`config.mk`:
```
export PLATFORM = asap7
export DESIGN_NAME = id_ex_stage_flat
export DESIGN_NICKNAME = d
export VERILOG_FILES = /design/src/rtl/id_ex_stage_if.sv /design/src/rtl/id_ex_stage.sv /design/src/flat_wrapper.sv
export SDC_FILE = /design/constraint.sdc
export NUM_CORES = 1
export LEC_CHECK = 0
export ABC_CLOCK_PERIOD_IN_PS = 565
export BUFFER_PORTS_ARGS = -buffer_cell BUFx2_ASAP7_75t_R
export CAP_MARGIN = 0
export CORE_ASPECT_RATIO = 2
export CORE_MARGIN = 3
export CORE_UTILIZATION = 50
export CORNER = BC
export CTS_CLUSTER_SIZE = 12
export DETAILED_ROUTE_END_ITERATION = 12
export GPL_ROUTABILITY_DRIVEN = 0
export PLACE_DENSITY_LB_ADDON = 0.15
export SLEW_MARGIN = 10
export SYNTH_ARGS = -nofsm -noshare
export SYNTH_HDL_FRONTEND = slang
export SYNTH_SLANG_ARGS = --single-unit
```
`constraint.sdc`:
```
# times in ps, capacitances in fF
create_clock -name clk -period 565 [get_ports clk]
set_clock_uncertainty 10 [all_clocks]
set_input_delay 113 -clock clk [delete_from_list [all_inputs] [get_ports clk]]
set_output_delay 113 -clock clk [all_outputs]
set_load 2 [all_outputs]
```
`src/rtl/id_ex_stage_if.sv`:
```
`default_nettype none
// ============================================================================
// Module   : id_ex_stage_if
// Purpose  : Decode-side bundle in, execute-side bundle and hazard strobes out.
// Revision : 1.0
// ============================================================================
interface id_ex_stage_if #(
  parameter int CNT_W = 16
);
  logic             ValidD;
  logic [6:0]       OpD;
  logic             RegWriteD, MemWriteD, BranchD, JumpD, ALUSrcD;
  logic [1:0]       ResultSrcD;
  logic [2:0]       ALUControlD;
  logic [4:0]       Rs1D, Rs2D, RdD;
  logic [31:0]      RD1D, RD2D, ImmExtD, PCD, PCPlus4D;
  logic             PCSrcE;

  logic             ValidE, RegWriteE, MemWriteE, BranchE, JumpE, ALUSrcE;
  logic [1:0]       ResultSrcE;
  logic [2:0]       ALUControlE;
  logic [4:0]       Rs1E, Rs2E, RdE;
  logic [31:0]      RD1E, RD2E, ImmExtE, PCE, PCPlus4E;
  logic             StallF, StallD, FlushD;
  logic [CNT_W-1:0] stall_count, flush_count;

  modport master (
    output ValidD, OpD, RegWriteD, MemWriteD, BranchD, JumpD, ALUSrcD,
           ResultSrcD, ALUControlD, Rs1D, Rs2D, RdD,
           RD1D, RD2D, ImmExtD, PCD, PCPlus4D, PCSrcE,
    input  ValidE, RegWriteE, MemWriteE, BranchE, JumpE, ALUSrcE,
           ResultSrcE, ALUControlE, Rs1E, Rs2E, RdE,
           RD1E, RD2E, ImmExtE, PCE, PCPlus4E,
           StallF, StallD, FlushD, stall_count, flush_count
  );

  modport slave (
    input  ValidD, OpD, RegWriteD, MemWriteD, BranchD, JumpD, ALUSrcD,
           ResultSrcD, ALUControlD, Rs1D, Rs2D, RdD,
           RD1D, RD2D, ImmExtD, PCD, PCPlus4D, PCSrcE,
    output ValidE, RegWriteE, MemWriteE, BranchE, JumpE, ALUSrcE,
           ResultSrcE, ALUControlE, Rs1E, Rs2E, RdE,
           RD1E, RD2E, ImmExtE, PCE, PCPlus4E,
           StallF, StallD, FlushD, stall_count, flush_count
  );
endinterface
`default_nettype wire

```
`src/rtl/id_ex_stage.sv`:
```
`default_nettype none
// ============================================================================
// Module   : id_ex_stage
// Purpose  : ID/EX pipeline register with load-use stall, branch flush and
//            saturating stall/flush event counters.
// Revision : 1.0
// ============================================================================
module id_ex_stage #(
  parameter int CNT_W = 16
) (
  input  wire logic     clk,
  input  wire logic     reset,
  id_ex_stage_if.slave  bus
);

  localparam logic [6:0] c_OP_LOAD   = 7'b0000011;
  localparam logic [6:0] c_OP_STORE  = 7'b0100011;
  localparam logic [6:0] c_OP_REG    = 7'b0110011;
  localparam logic [6:0] c_OP_BRANCH = 7'b1100011;
  localparam logic [6:0] c_OP_IMM    = 7'b0010011;

  logic             w_use_rs1;
  logic             w_use_rs2;
  logic             w_lw_stall;
  logic             w_bubble;
  logic [CNT_W-1:0] r_stall_count;
  logic [CNT_W-1:0] r_flush_count;

  always_comb begin
    w_use_rs1 = 1'b0;
    w_use_rs2 = 1'b0;
    case (bus.OpD)
      c_OP_LOAD, c_OP_IMM: w_use_rs1 = 1'b1;
      c_OP_STORE, c_OP_REG, c_OP_BRANCH: begin
        w_use_rs1 = 1'b1;
        w_use_rs2 = 1'b1;
      end
      default: ;
    endcase
  end

  assign w_lw_stall = bus.ValidD & bus.ValidE & (bus.ResultSrcE == 2'b01) &
                      (bus.RdE != 5'd0) &
                      ((w_use_rs1 & (bus.Rs1D == bus.RdE)) |
                       (w_use_rs2 & (bus.Rs2D == bus.RdE)));

  // A resolved branch squashes the stalled instruction anyway, so it wins.
  assign bus.StallF = w_lw_stall & ~bus.PCSrcE;
  assign bus.StallD = w_lw_stall & ~bus.PCSrcE;
  assign bus.FlushD = bus.PCSrcE;
  assign w_bubble   = w_lw_stall | bus.PCSrcE;

  always_ff @(posedge clk) begin
    if (reset || w_bubble) begin
      bus.ValidE      <= 1'b0;
      bus.RegWriteE   <= 1'b0;
      bus.MemWriteE   <= 1'b0;
      bus.BranchE     <= 1'b0;
      bus.JumpE       <= 1'b0;
      bus.ALUSrcE     <= 1'b0;
      bus.ResultSrcE  <= 2'b00;
      bus.ALUControlE <= 3'b000;
      bus.Rs1E        <= 5'd0;
      bus.Rs2E        <= 5'd0;
      bus.RdE         <= 5'd0;
      bus.RD1E        <= 32'd0;
      bus.RD2E        <= 32'd0;
      bus.ImmExtE     <= 32'd0;
      bus.PCE         <= 32'd0;
      bus.PCPlus4E    <= 32'd0;
    end else begin
      // Controls of a non-valid slot are zeroed so it behaves as a NOP.
      bus.ValidE      <= bus.ValidD;
      bus.RegWriteE   <= bus.RegWriteD & bus.ValidD;
      bus.MemWriteE   <= bus.MemWriteD & bus.ValidD;
      bus.BranchE     <= bus.BranchD   & bus.ValidD;
      bus.JumpE       <= bus.JumpD     & bus.ValidD;
      bus.ALUSrcE     <= bus.ALUSrcD   & bus.ValidD;
      bus.ResultSrcE  <= bus.ValidD ? bus.ResultSrcD  : 2'b00;
      bus.ALUControlE <= bus.ValidD ? bus.ALUControlD : 3'b000;
      bus.Rs1E        <= bus.Rs1D;
      bus.Rs2E        <= bus.Rs2D;
      bus.RdE         <= bus.RdD;
      bus.RD1E        <= bus.RD1D;
      bus.RD2E        <= bus.RD2D;
      bus.ImmExtE     <= bus.ImmExtD;
      bus.PCE         <= bus.PCD;
      bus.PCPlus4E    <= bus.PCPlus4D;
    end
  end

  always_ff @(posedge clk) begin
    if (reset) begin
      r_stall_count <= '0;
      r_flush_count <= '0;
    end else begin
      if (bus.StallD && (r_stall_count != '1))
        r_stall_count <= r_stall_count + 1'b1;
      if (bus.FlushD && (r_flush_count != '1))
        r_flush_count <= r_flush_count + 1'b1;
    end
  end

  assign bus.stall_count = r_stall_count;
  assign bus.flush_count = r_flush_count;

endmodule
`default_nettype wire

```
`src/flat_wrapper.sv`:
```
// flat-port wrapper written by rule: the top's interface ports become plain ports
module id_ex_stage_flat 
#(
  parameter int CNT_W = 16
)
  (clk, reset, bus_ValidD, bus_OpD, bus_RegWriteD, bus_MemWriteD, bus_BranchD, bus_JumpD, bus_ALUSrcD, bus_ResultSrcD, bus_ALUControlD, bus_Rs1D, bus_Rs2D, bus_RdD, bus_RD1D, bus_RD2D, bus_ImmExtD, bus_PCD, bus_PCPlus4D, bus_PCSrcE, bus_ValidE, bus_RegWriteE, bus_MemWriteE, bus_BranchE, bus_JumpE, bus_ALUSrcE, bus_ResultSrcE, bus_ALUControlE, bus_Rs1E, bus_Rs2E, bus_RdE, bus_RD1E, bus_RD2E, bus_ImmExtE, bus_PCE, bus_PCPlus4E, bus_StallF, bus_StallD, bus_FlushD, bus_stall_count, bus_flush_count);
  id_ex_stage_if #(.CNT_W(CNT_W)) bus_i ();
  input  wire logic clk;
  input  wire logic reset;
  input wire logic [$bits(bus_i.ValidD)-1:0] bus_ValidD;
  input wire logic [$bits(bus_i.OpD)-1:0] bus_OpD;
  input wire logic [$bits(bus_i.RegWriteD)-1:0] bus_RegWriteD;
  input wire logic [$bits(bus_i.MemWriteD)-1:0] bus_MemWriteD;
  input wire logic [$bits(bus_i.BranchD)-1:0] bus_BranchD;
  input wire logic [$bits(bus_i.JumpD)-1:0] bus_JumpD;
  input wire logic [$bits(bus_i.ALUSrcD)-1:0] bus_ALUSrcD;
  input wire logic [$bits(bus_i.ResultSrcD)-1:0] bus_ResultSrcD;
  input wire logic [$bits(bus_i.ALUControlD)-1:0] bus_ALUControlD;
  input wire logic [$bits(bus_i.Rs1D)-1:0] bus_Rs1D;
  input wire logic [$bits(bus_i.Rs2D)-1:0] bus_Rs2D;
  input wire logic [$bits(bus_i.RdD)-1:0] bus_RdD;
  input wire logic [$bits(bus_i.RD1D)-1:0] bus_RD1D;
  input wire logic [$bits(bus_i.RD2D)-1:0] bus_RD2D;
  input wire logic [$bits(bus_i.ImmExtD)-1:0] bus_ImmExtD;
  input wire logic [$bits(bus_i.PCD)-1:0] bus_PCD;
  input wire logic [$bits(bus_i.PCPlus4D)-1:0] bus_PCPlus4D;
  input wire logic [$bits(bus_i.PCSrcE)-1:0] bus_PCSrcE;
  output wire logic [$bits(bus_i.ValidE)-1:0] bus_ValidE;
  output wire logic [$bits(bus_i.RegWriteE)-1:0] bus_RegWriteE;
  output wire logic [$bits(bus_i.MemWriteE)-1:0] bus_MemWriteE;
  output wire logic [$bits(bus_i.BranchE)-1:0] bus_BranchE;
  output wire logic [$bits(bus_i.JumpE)-1:0] bus_JumpE;
  output wire logic [$bits(bus_i.ALUSrcE)-1:0] bus_ALUSrcE;
  output wire logic [$bits(bus_i.ResultSrcE)-1:0] bus_ResultSrcE;
  output wire logic [$bits(bus_i.ALUControlE)-1:0] bus_ALUControlE;
  output wire logic [$bits(bus_i.Rs1E)-1:0] bus_Rs1E;
  output wire logic [$bits(bus_i.Rs2E)-1:0] bus_Rs2E;
  output wire logic [$bits(bus_i.RdE)-1:0] bus_RdE;
  output wire logic [$bits(bus_i.RD1E)-1:0] bus_RD1E;
  output wire logic [$bits(bus_i.RD2E)-1:0] bus_RD2E;
  output wire logic [$bits(bus_i.ImmExtE)-1:0] bus_ImmExtE;
  output wire logic [$bits(bus_i.PCE)-1:0] bus_PCE;
  output wire logic [$bits(bus_i.PCPlus4E)-1:0] bus_PCPlus4E;
  output wire logic [$bits(bus_i.StallF)-1:0] bus_StallF;
  output wire logic [$bits(bus_i.StallD)-1:0] bus_StallD;
  output wire logic [$bits(bus_i.FlushD)-1:0] bus_FlushD;
  output wire logic [$bits(bus_i.stall_count)-1:0] bus_stall_count;
  output wire logic [$bits(bus_i.flush_count)-1:0] bus_flush_count;
  assign bus_i.ValidD = bus_ValidD;
  assign bus_i.OpD = bus_OpD;
  assign bus_i.RegWriteD = bus_RegWriteD;
  assign bus_i.MemWriteD = bus_MemWriteD;
  assign bus_i.BranchD = bus_BranchD;
  assign bus_i.JumpD = bus_JumpD;
  assign bus_i.ALUSrcD = bus_ALUSrcD;
  assign bus_i.ResultSrcD = bus_ResultSrcD;
  assign bus_i.ALUControlD = bus_ALUControlD;
  assign bus_i.Rs1D = bus_Rs1D;
  assign bus_i.Rs2D = bus_Rs2D;
  assign bus_i.RdD = bus_RdD;
  assign bus_i.RD1D = bus_RD1D;
  assign bus_i.RD2D = bus_RD2D;
  assign bus_i.ImmExtD = bus_ImmExtD;
  assign bus_i.PCD = bus_PCD;
  assign bus_i.PCPlus4D = bus_PCPlus4D;
  assign bus_i.PCSrcE = bus_PCSrcE;
  assign bus_ValidE = bus_i.ValidE;
  assign bus_RegWriteE = bus_i.RegWriteE;
  assign bus_MemWriteE = bus_i.MemWriteE;
  assign bus_BranchE = bus_i.BranchE;
  assign bus_JumpE = bus_i.JumpE;
  assign bus_ALUSrcE = bus_i.ALUSrcE;
  assign bus_ResultSrcE = bus_i.ResultSrcE;
  assign bus_ALUControlE = bus_i.ALUControlE;
  assign bus_Rs1E = bus_i.Rs1E;
  assign bus_Rs2E = bus_i.Rs2E;
  assign bus_RdE = bus_i.RdE;
  assign bus_RD1E = bus_i.RD1E;
  assign bus_RD2E = bus_i.RD2E;
  assign bus_ImmExtE = bus_i.ImmExtE;
  assign bus_PCE = bus_i.PCE;
  assign bus_PCPlus4E = bus_i.PCPlus4E;
  assign bus_StallF = bus_i.StallF;
  assign bus_StallD = bus_i.StallD;
  assign bus_FlushD = bus_i.FlushD;
  assign bus_stall_count = bus_i.stall_count;
  assign bus_flush_count = bus_i.flush_count;
  id_ex_stage #(.CNT_W(CNT_W)) u_core (.clk(clk), .reset(reset), .bus(bus_i));
endmodule
```
==> reports/metrics.yaml, run 1 <==
status:
  status: "complete, no violations"
cts:
  cts_setup_buffers: 0
  cts_tree: "built"
  htree_levels: 1
  insertion_delay_ps: 70
  cts.sinks: 218
  holdBufCountCts: 0
  clk_pin_slew_ps: 13
  cts_made_buffers: 22
  cts_root_buf: "BUFx4"
  clockBufferDepth: 3
  cts_resized: 0
pwr:
  peakVddDrop_mv: 3.39
  p_per_area_mw_per_mm2: 7670
  power_leakage_nw: 90.0
worst_hold_path:
  hp-class: "reg -> reg"
synthesis:
  avgSynthCellArea_um2: 0.134
  yosysSeqAreaShare_pct: 59.4
  synth_cell_types: 32
  yosys.area.top_type: "DFFHQNx1"
  synth_top_cell_area_share_pct: 59.4
  synth.area.top_cells: "DFFHQNx1 (59%), AND2x2 (15%), INVx1 (9.6%), AND3x1 (2.2%), XNOR2x2 (1.6%)"
  netlist_instances: 798
  syn-cell-area_um2: 107
  ys_warn_count: 1
  ys_ff_latch: 218
  synth.net_count: 994
cells_and_area:
  final_common_cell: "BUFx2"
  area_growth_pct: 34.7
  layout_common_cells: "BUFx2 (422), INVx1 (234), DFFHQNx1 (218)"
  n_antenna_cell: 0
  drive_gt1_share_pct: 54.5
  utilization_pct: 69.0
  final-instance-count-excl-fill: 1369
  num-nets-final: 1408
  num-fill-cells: 1177
setup_path:
  cp-start-kind: "register"
  critPathRequiredTime_ps: 442
  worstPathArrival_ps: 275
  critPathKind: "reg -> out"
  worstSetupEndpointType: "output pin"
  crit_fanout: 5
grt:
  grt_overflow: 0
  use_m4_pct: 11.2
  grt_use_m3_pct: 14.3
  grt.busiest_layer: "M2"
  grt_max_degree: 109
  grt.m2_usage_pct: 14.8
  grt_pass1_vias: 7411
  grt_pass1_wl_um: 4650
  track_usage_pct: 8.90
flow_run:
  maxCapViolCount: 0
die:
  chipHeight_um: 26.7
  die-area_um2: 436
  start_util_pct: 51.2
  ioPinCount: 417
  core_um2: 209
  die_x_um: 16.3
  rows: 75
place:
  dp_hpwl_um: 2930
  io_buffers: 416
  placed_cells: 1338
timing:
  period_share_pct: 70.5
  setup_viol: 0
  worst_slew_pin_slew_ps: 177
  hold_viol: 0
  relSlewSlack_pct: 44.8
  finalMaxSlewViolations: 0
  rsz0062_at_grt: "no"
  post-route-min-period_ps: 398
  fmax_ghz: 2.51
  setup_tns_ps: 0
route:
  wl_per_cell_um: 2.46
  drcViolationCount: 0
  dr.pass1.iters: 4
  routed_wl_um: 3360
  vias_per_cell: 5.50
  vias: 7532
  drt_iter0_drc: 212
  ant_nets: 0
## synth_stat cells, drive strengths merged
library cell  count
AND5              1
AND2            178
XNOR2            11
OR2               8
OR5               8
AOI21             9
AO221             1
AND4              1
AOI211            2
OAI21             5
OR4              13
BUF              28
NOR2              4
NAND3             2
INV             234
NOR3              4
OR3              11
AND3             30
DFFHQN          218
OA211             2
NAND2             8
AO21             13
OA21              6
XOR2              1
## cells by family after synthesis
group                     share of synthesized area, %
buffers and inverters                             11.8
DFF                                               59.4
AOI/OAI and AO/OA                                 3.84
and+or+nand+nor                                   23.1
xor gates and xnor gates                          1.80
## cell type report
class	instances	area, µm²	share of cell area, %
sequential	218	63.6	44.1
multi-input combinational	318	30.9	21.4
timing repair buffer	418	30.6	21.2
inverter	234	10.2	7.10
clock buffer	31	4.48	3.11
tap	150	4.37	3.03
## flip-flops by register name, summed over array words and instances, names as in the netlist
signal	flops
u_core.bus.ALUControlE	3
u_core.bus.ALUSrcE	1
u_core.bus.BranchE	1
u_core.bus.ImmExtE	32
u_core.bus.JumpE	1
u_core.bus.MemWriteE	1
u_core.bus.PCE	32
u_core.bus.PCPlus4E	32
u_core.bus.RD1E	32
u_core.bus.RD2E	32
u_core.bus.RdE	5
u_core.bus.RegWriteE	1
u_core.bus.ResultSrcE	2
u_core.bus.Rs1E	5
u_core.bus.Rs2E	5
u_core.bus.ValidE	1
u_core.bus.flush_count	16
u_core.bus.stall_count	16
## layer usage
layer / wire, µm / up-vias / part of all wire (%)
M7: 0 / - / 0
M6: 4 / 0 / 0.12
M5: 298 / 2 / 8.9
M4: 862 / 168 / 26
M3: 1200 / 577 / 36
M2: 992 / 3676 / 30
M1: - / 3109 / -
## stage by stage
stage                     total power [mW]  hold slack (ps)  instance area [µm²]  setup WS, ps
after global placement               0.742             28.9                  140           166
after floorplan                      0.684             26.9                  107           188
after global routing                  1.13             30.4                  144           155
after CTS                             1.11             29.3                  144           162
after detailed placement             0.744             28.6                  140           165
final                                 1.11             29.1                  144           167
## critical path, stage by stage, from the launching register on
cell and delay (ps):
DFFHQNx1 49, XNOR2x2 29, OR5x1 35, OA21x2 20, OR4x1 37, INVx1 14
BUFx2 18
## report_power, final
| part | switching (mW) | leakage (nW) | internal, mW |
|---|---|---|---|
| Sequential | 0.00698 | 35.5 | 0.601 |
| Combinational | 0.0497 | 50.8 | 0.0663 |
| Clock | 0.186 | 3.71 | 0.194 |
| Total | 0.243 | 90.0 | 0.862 |
## final timing paths
check / startpoint / endpoint / slack, ps / cells past startpoint
hold reg to reg: u_core.bus.stall_count[15]$_SDFFE_PP0P_ / u_core.bus.stall_count[15]$_SDFFE_PP0P_ / 29 / 1
setup reg to reg: u_core.bus.RdE[4]$_SDFF_PP0_ / u_core.bus.RD1E[24]$_SDFF_PP0_ / 262 / 7
setup / recovery: u_core.bus.RdE[4]$_SDFF_PP0_ / bus_StallD / 167 / 6
hold / removal: u_core.bus.stall_count[15]$_SDFFE_PP0P_ / u_core.bus.stall_count[15]$_SDFFE_PP0P_ / 29 / 1
Note: power is estimated with default switching activity, not from simulation.
==> inputs of run 2 (changes only) <==
--- a/config.mk
+++ b/config.mk
@@ -5,12 +5,12 @@
 export SDC_FILE = /design/constraint.sdc
 export NUM_CORES = 1
 export LEC_CHECK = 0
-export ABC_CLOCK_PERIOD_IN_PS = 565
+export ABC_CLOCK_PERIOD_IN_PS = 360
 export BUFFER_PORTS_ARGS = -buffer_cell BUFx2_ASAP7_75t_R
 export CAP_MARGIN = 0
 export CORE_ASPECT_RATIO = 2
 export CORE_MARGIN = 3
-export CORE_UTILIZATION = 50
+export CORE_UTILIZATION = 43
 export CORNER = BC
 export CTS_CLUSTER_SIZE = 12
 export DETAILED_ROUTE_END_ITERATION = 12
==> constraint.sdc (replaced) <==
# times in ps, capacitances in fF
create_clock -name clk -period 360 [get_ports clk]
set_clock_uncertainty 10 [all_clocks]
set_input_delay 72 -clock clk [delete_from_list [all_inputs] [get_ports clk]]
set_output_delay 72 -clock clk [all_outputs]
set_load 2 [all_outputs]
==> run 2 against run 1 <==
  * First-iteration DRC count fell by 39%
  * Worst hold slack got worse by 25 ps
  * Clock power rose by 130%
  * Critical endpoint is now bus_StallF
  * Utilization fell by 8.4 points
  * Worst setup slack got worse by 150 ps
  * Register-to-register slack got worse by 180 ps
  * Combinational power rose by 58%
  * Global-route usage fell by 0.61 points
==> reports/metrics.yaml, run 2 (synthesized netlist as in run 1, its figures left out) <==
timing:
  post-route-min-period_ps: 348
  relSlewSlack_pct: 75.4  # +31 points
  finalMaxSlewViolations: 0  # unchanged
  period_share_pct: 96.6
  setup_tns_ps: 0  # unchanged
  worst_slew_pin_slew_ps: 78.9  # -97.9 ps
  setup_viol: 0  # unchanged
  hold_viol: 0  # unchanged
  rsz0062_at_grt: "no"
  fmax_ghz: 2.88
status:
  status: "complete, no violations"
die:
  core_um2: 243  # +16%
  start_util_pct: 44.0  # -7.3 points
  die-area_um2: 486  # +11%
  chipHeight_um: 28.3  # +6.1%
  rows: 81  # +8.0%
  die_x_um: 17.2  # +5.0%
  ioPinCount: 417  # unchanged
setup_path:
  crit_fanout: 5  # unchanged
  critPathKind: "reg -> out"
  crit_buf_inv: 2  # unchanged
  critPathRequiredTime_ps: 278  # -164 ps
  path_delay_family: "simple AND/OR/NAND/NOR gates"
  cp-start-kind: "register"
  max_stage_delay_ps: 48  # -2 ps
  worstSetupEndpointType: "output pin"
  path_cells: "XNOR2x2, OR5x1, OA21x2, OR4x1, INVx1, BUFx2"
  worstPathArrival_ps: 266  # -10 ps
  worst_path_max_delay_cell: "DFFHQNx1"
cts:
  cts_resized: 0  # unchanged
  clockBufferDepth: 3  # unchanged
  cts_setup_buffers: 0  # unchanged
  cts.sinks: 218  # unchanged
  cts_made_buffers: 22  # unchanged
  holdBufCountCts: 0  # unchanged
  cts_tree: "built"
  insertion_delay_ps: 68  # -2 ps
  clk_pin_slew_ps: 10  # -3 ps
  cts_root_buf: "BUFx8"
  htree_levels: 1  # unchanged
route:
  ant_nets: 0  # unchanged
  dr.pass1.iters: 4  # unchanged
  drt_iter0_drc: 129  # -39%
  vias_per_cell: 5.45  # -1.0%
  vias: 7498  # -0.45%
  wl_per_cell_um: 2.51  # +2.2%
  routed_wl_um: 3460  # +2.8%
  drcViolationCount: 0  # unchanged
cells_and_area:
  final_common_cell: "BUFx2"
  area_growth_pct: 37.8
  num-fill-cells: 1320  # +12%
  n_antenna_cell: 0  # unchanged
  utilization_pct: 60.6  # -8.4 points
  layout_common_cells: "BUFx2 (416), INVx1 (234), DFFHQNx1 (218)"
  num-nets-final: 1411  # +0.21%
  drive_gt1_share_pct: 54.3  # -0.15 points
grt:
  grt_pass1_vias: 7364  # -0.63%
  grt_max_degree: 45  # -59%
  grt_overflow: 0  # unchanged
  grt_pass1_wl_um: 4810  # +3.5%
  track_usage_pct: 8.29  # -0.61 points
pwr:
  peakVddDrop_mv: 10.9  # +220%
  p_per_area_mw_per_mm2: 13800  # +80%
  power_leakage_nw: 93.8  # +4.2%
place:
  io_buffers: 416  # unchanged
  dp_hpwl_um: 3020  # +3.0%
worst_hold_path:
  hp-class: "in -> reg"
flow_run:
  maxCapViolCount: 0  # unchanged
-- run 2: metal layers --
| metal | track usage, % | up-vias | wire, µm | share of wire [%] |
|---|---|---|---|---|
| M1 | - | 3108 | - | - |
| M2 | 13.7 | 3606 | 1060 | 31 |
| M3 | 12.5 | 605 | 1160 | 34 |
| M4 | 11.7 | 175 | 942 | 27 |
| M5 | 4.19 | 4 | 286 | 8.3 |
| M6 | 0 | 0 | 4 | 0.12 |
| M7 | 0 | - | 0 | 0 |
-- run 2: metrics by stage --
| step | worst slack (ps) | power [mW] | hold slack (ps) | instances | instance area, µm² |
|---|---|---|---|---|---|
| CTS | 8.00 | 2.05 | 3.55 | 1377 | 148 |
| floorplan | 64.8 | 1.07 | 26.9 | 798 | 107 |
| detailed placement | 46.8 | 1.17 | 28.5 | 1353 | 140 |
| global placement | 46.3 | 1.17 | 28.0 | 1353 | 140 |
| finish | 12.3 | 2.04 | 4.38 | 1377 | 148 |
| global route | 3.44 | 2.08 | 1.42 | 1377 | 148 |
-- run 2: final timing paths --
| kind | end | from | slack [ps] | cells past startpoint |
|---|---|---|---|---|
| hold / removal | u_core.bus.ResultSrcE[0]$_SDFF_PP0_ | bus_ResultSrcD[0] | 4 | 2 |
| setup / recovery | bus_StallF | u_core.bus.RdE[4]$_SDFF_PP0_ | 12 | 6 |
| hold reg to reg | u_core.bus.flush_count[14]$_SDFFE_PP0P_ | u_core.bus.flush_count[15]$_SDFFE_PP0P_ | 28 | 1 |
| setup reg to reg | u_core.bus.RD2E[5]$_SDFF_PP0_ | u_core.bus.RdE[4]$_SDFF_PP0_ | 82 | 7 |
-- run 2: cell type report --
type | count | area (µm²) | area share [%]
flip-flops and latches | 218 | 63.6 | 43.1
repair buffers | 421 | 31.0 | 21.0
multi-input cells | 318 | 30.9 | 21.0
inverters | 234 | 10.2 | 6.94
clock buffers | 23 | 6.94 | 4.70
well taps | 162 | 4.72 | 3.20
clock inverters | 1 | 0.146 | 0.0988
-- run 2: where the power goes --
group | internal [mW] | total, mW | switching [mW]
Clock | 0.546 | 0.894 | 0.348
Sequential | 0.949 | 0.960 | 0.0109
Combinational | 0.104 | 0.183 | 0.0793
Total | 1.60 | 2.04 | 0.438
==> inputs of run 3 (changes only) <==
--- a/config.mk
+++ b/config.mk
@@ -5,12 +5,12 @@
 export SDC_FILE = /design/constraint.sdc
 export NUM_CORES = 1
 export LEC_CHECK = 0
-export ABC_CLOCK_PERIOD_IN_PS = 360
+export ABC_CLOCK_PERIOD_IN_PS = 350
 export BUFFER_PORTS_ARGS = -buffer_cell BUFx2_ASAP7_75t_R
 export CAP_MARGIN = 0
 export CORE_ASPECT_RATIO = 2
 export CORE_MARGIN = 3
-export CORE_UTILIZATION = 43
+export CORE_UTILIZATION = 47
 export CORNER = BC
 export CTS_CLUSTER_SIZE = 12
 export DETAILED_ROUTE_END_ITERATION = 12
==> constraint.sdc (replaced) <==
# times in ps, capacitances in fF
create_clock -name clk -period 350 [get_ports clk]
set_clock_uncertainty 10 [all_clocks]
set_input_delay 70 -clock clk [delete_from_list [all_inputs] [get_ports clk]]
set_output_delay 70 -clock clk [all_outputs]
set_load 2 [all_outputs]
==> run 3 against run 2 <==
  * Final area grew 8.1%
  * Non-clock buffer count grew 188
  * Flip-flop and latch count stayed put
  * Clock power decreased by 23%
  * Critical path type unchanged
==> reports/metrics.yaml, run 3 (synthesized netlist as in run 1, its figures left out) <==
status:
  status: "complete, no violations"
grt:
  grt.busiest_layer: "M3"
  use_m4_pct: 11.6  # -0.062 points
  grt_max_degree: 39  # -13%
  grt_overflow: 0  # unchanged
  track_usage_pct: 9.39  # +1.1 points
  grt.m2_usage_pct: 14.9  # +1.2 points
  grt_pass1_vias: 8505  # +15%
  grt_use_m3_pct: 16.0  # +3.5 points
  grt_pass1_wl_um: 5190  # +7.8%
pwr:
  internal_power_mw: 1.49  # -7.0%
  netSwitchingPower_mw: 0.424  # -3.3%
  pwr-share-seq_pct: 51.4  # +4.3 points
  peakVddDrop_mv: 5.99  # -45%
  power_leakage_nw: 99.8  # +6.4%
  power_mw: 1.91  # -6.2%
  p_clk_share_pct: 36.0  # -7.9 points
  p_sw_share_pct: 22.2  # +0.67 points
  combPwrFrac_pct: 12.5  # +3.5 points
  p_per_area_mw_per_mm2: 12000  # -13%
setup_path:
  cp-start-kind: "register"
  crit_start: "u_core.bus.RdE[3]$_SDFF_PP0_"
  r2r-start: "u_core.bus.RdE[3]$_SDFF_PP0_"
  worstPathArrival_ps: 257  # -9 ps
  critPathKind: "reg -> out"
  reg2regPathDepth: 7  # unchanged
  critPathRequiredTime_ps: 270  # -8 ps
  worstSetupEndpointType: "output pin"
  ff2ff_setup_slack_ps: 78  # -5 ps
  reg2reg_to: "u_core.bus.PCE[8]$_SDFF_PP0_"
  crit_fanout: 4  # -1
cells_and_area:
  utilization_pct: 71.2  # +11 points
  area_growth_pct: 49.0
  layout_common_cells: "BUFx2 (605), INVx1 (234), DFFHQNx1 (214)"
  num-nets-final: 1600  # +13%
  n_antenna_cell: 0  # unchanged
  drive_gt1_share_pct: 61.1  # +6.8 points
  num-fill-cells: 1038  # -21%
  final_common_cell: "BUFx2"
route:
  vias_per_cell: 5.37  # -1.3%
  routed_wl_um: 3710  # +7.2%
  drt_iter0_drc: 179  # +39%
  ant_nets: 0  # unchanged
  vias: 8446  # +13%
  dr.pass1.iters: 4  # unchanged
  drcViolationCount: 0  # unchanged
  wl_per_cell_um: 2.36  # -6.1%
cts:
  clockBufferDepth: 3  # unchanged
  cts_made_buffers: 23  # +4.5%
  cts_root_buf: "BUFx4"
  clk_pin_slew_ps: 14  # +4 ps
  insertion_delay_ps: 71  # +3 ps
  cts.sinks: 218  # unchanged
  htree_levels: 1  # unchanged
  cts_tree: "built"
worst_hold_path:
  hp-start: "bus_Rs1D[1]"
  worstHoldEndpoint: "u_core.bus.Rs1E[1]$_SDFF_PP0_"
  min_path_cells: 2  # unchanged
  hp-class: "in -> reg"
timing:
  finalMaxSlewViolations: 0  # unchanged
  rsz0062_at_grt: "no"
  setup_viol: 0  # unchanged
  fmax_ghz: 2.97
  relSlewSlack_pct: 76.9  # +1.6 points
  post-route-min-period_ps: 337
  period_share_pct: 96.2
  hold_viol: 0  # unchanged
  setup_tns_ps: 0  # unchanged
  hold_ws_ps: 2.89  # -1.49 ps
  worst_slew_pin_slew_ps: 73.8  # -5.09 ps
die:
  rows: 78  # -3.7%
  start_util_pct: 47.8  # +3.8 points
  core_um2: 224  # -7.9%
  chipHeight_um: 27.3  # -3.4%
  die_x_um: 16.7  # -2.8%
  die-area_um2: 456  # -6.2%
  ioPinCount: 417  # unchanged
flow_run:
  maxCapViolCount: 0  # unchanged
place:
  dp_hpwl_um: 3030  # +0.39%
  io_buffers: 416  # unchanged
run 3: cell types whose count changed in the layout (fill, tap and decap cells not counted):
cell	previous run	this run
BUFx12	0	2
BUFx16f	20	0
BUFx2	416	605
BUFx3	1	6
BUFx4	0	3
BUFx4f	0	5
BUFx8	3	20
DFFHQNx1	218	214
DFFHQNx2	0	4
INVx3	0	1
INVx8	1	0
run 3: per-stage QoR:
step | setup WS, ps | instances | instance area [µm²]
finish | 13.2 | 1572 | 159
global route | 4.19 | 1572 | 159
CTS | 6.55 | 1555 | 158
detailed placement | 39.3 | 1350 | 141
global placement | 41.2 | 1350 | 141
floorplan | 58.8 | 798 | 107
run 3: power groups by stage:
stage,sequential (mW),combinational (mW),clock [mW]
after floorplan,1.01,0.0947,0
after global placement,1.01,0.191,0
after detailed placement,1.01,0.192,0
after CTS,0.983,0.236,0.697
after global routing,0.984,0.251,0.722
final,0.983,0.239,0.688
run 3: worst max path at each step:
| stage | to | slack (ps) | depth (start not counted) |
|---|---|---|---|
| final | bus_StallF | 13 | 6 |
| after global routing | bus_StallD | 4 | 6 |
| after CTS | bus_StallD | 7 | 6 |
| after detailed placement | bus_StallD | 39 | 7 |
| after global placement | bus_StallF | 41 | 7 |
| after floorplan | bus_StallF | 59 | 6 |
run 3: cell type report:
cell class,count,area (µm²),share of cell area (%)
clock inverter,1,0.0729,0.0457
sequential,218,63.6,39.9
clock buffer,36,5.29,3.32
tap,156,4.55,2.85
timing repair buffer,609,44.8,28.1
multi-input combinational,318,30.9,19.4
inverter,234,10.2,6.42
run 3: per-layer routing:
metal / routed length (µm) / vias up
M1: - / 3499
M2: 1070 / 4116
M3: 1440 / 661
M4: 899 / 170
M5: 292 / 0
M6: 0 / 0
M7: 0 / -
run 3: worst max-delay path, cell delays in order, from the launching register on:
cell and delay, ps:
DFFHQNx2 50, XNOR2x2 28, OR5x1 32, OA21x2 17, OR4x1 30, INVx1 10, BUFx2 17
run 3: repair_timing:
item / 4_1_cts / 5_1_grt
pin swaps: 1 / 1
endpoints found under the setup margin: 2 / 2
hold buffers: 167 / 16
hold endpoints to repair: 167 / 16
gates resized for setup: 2 / 2
setup buffers: 1 / 1
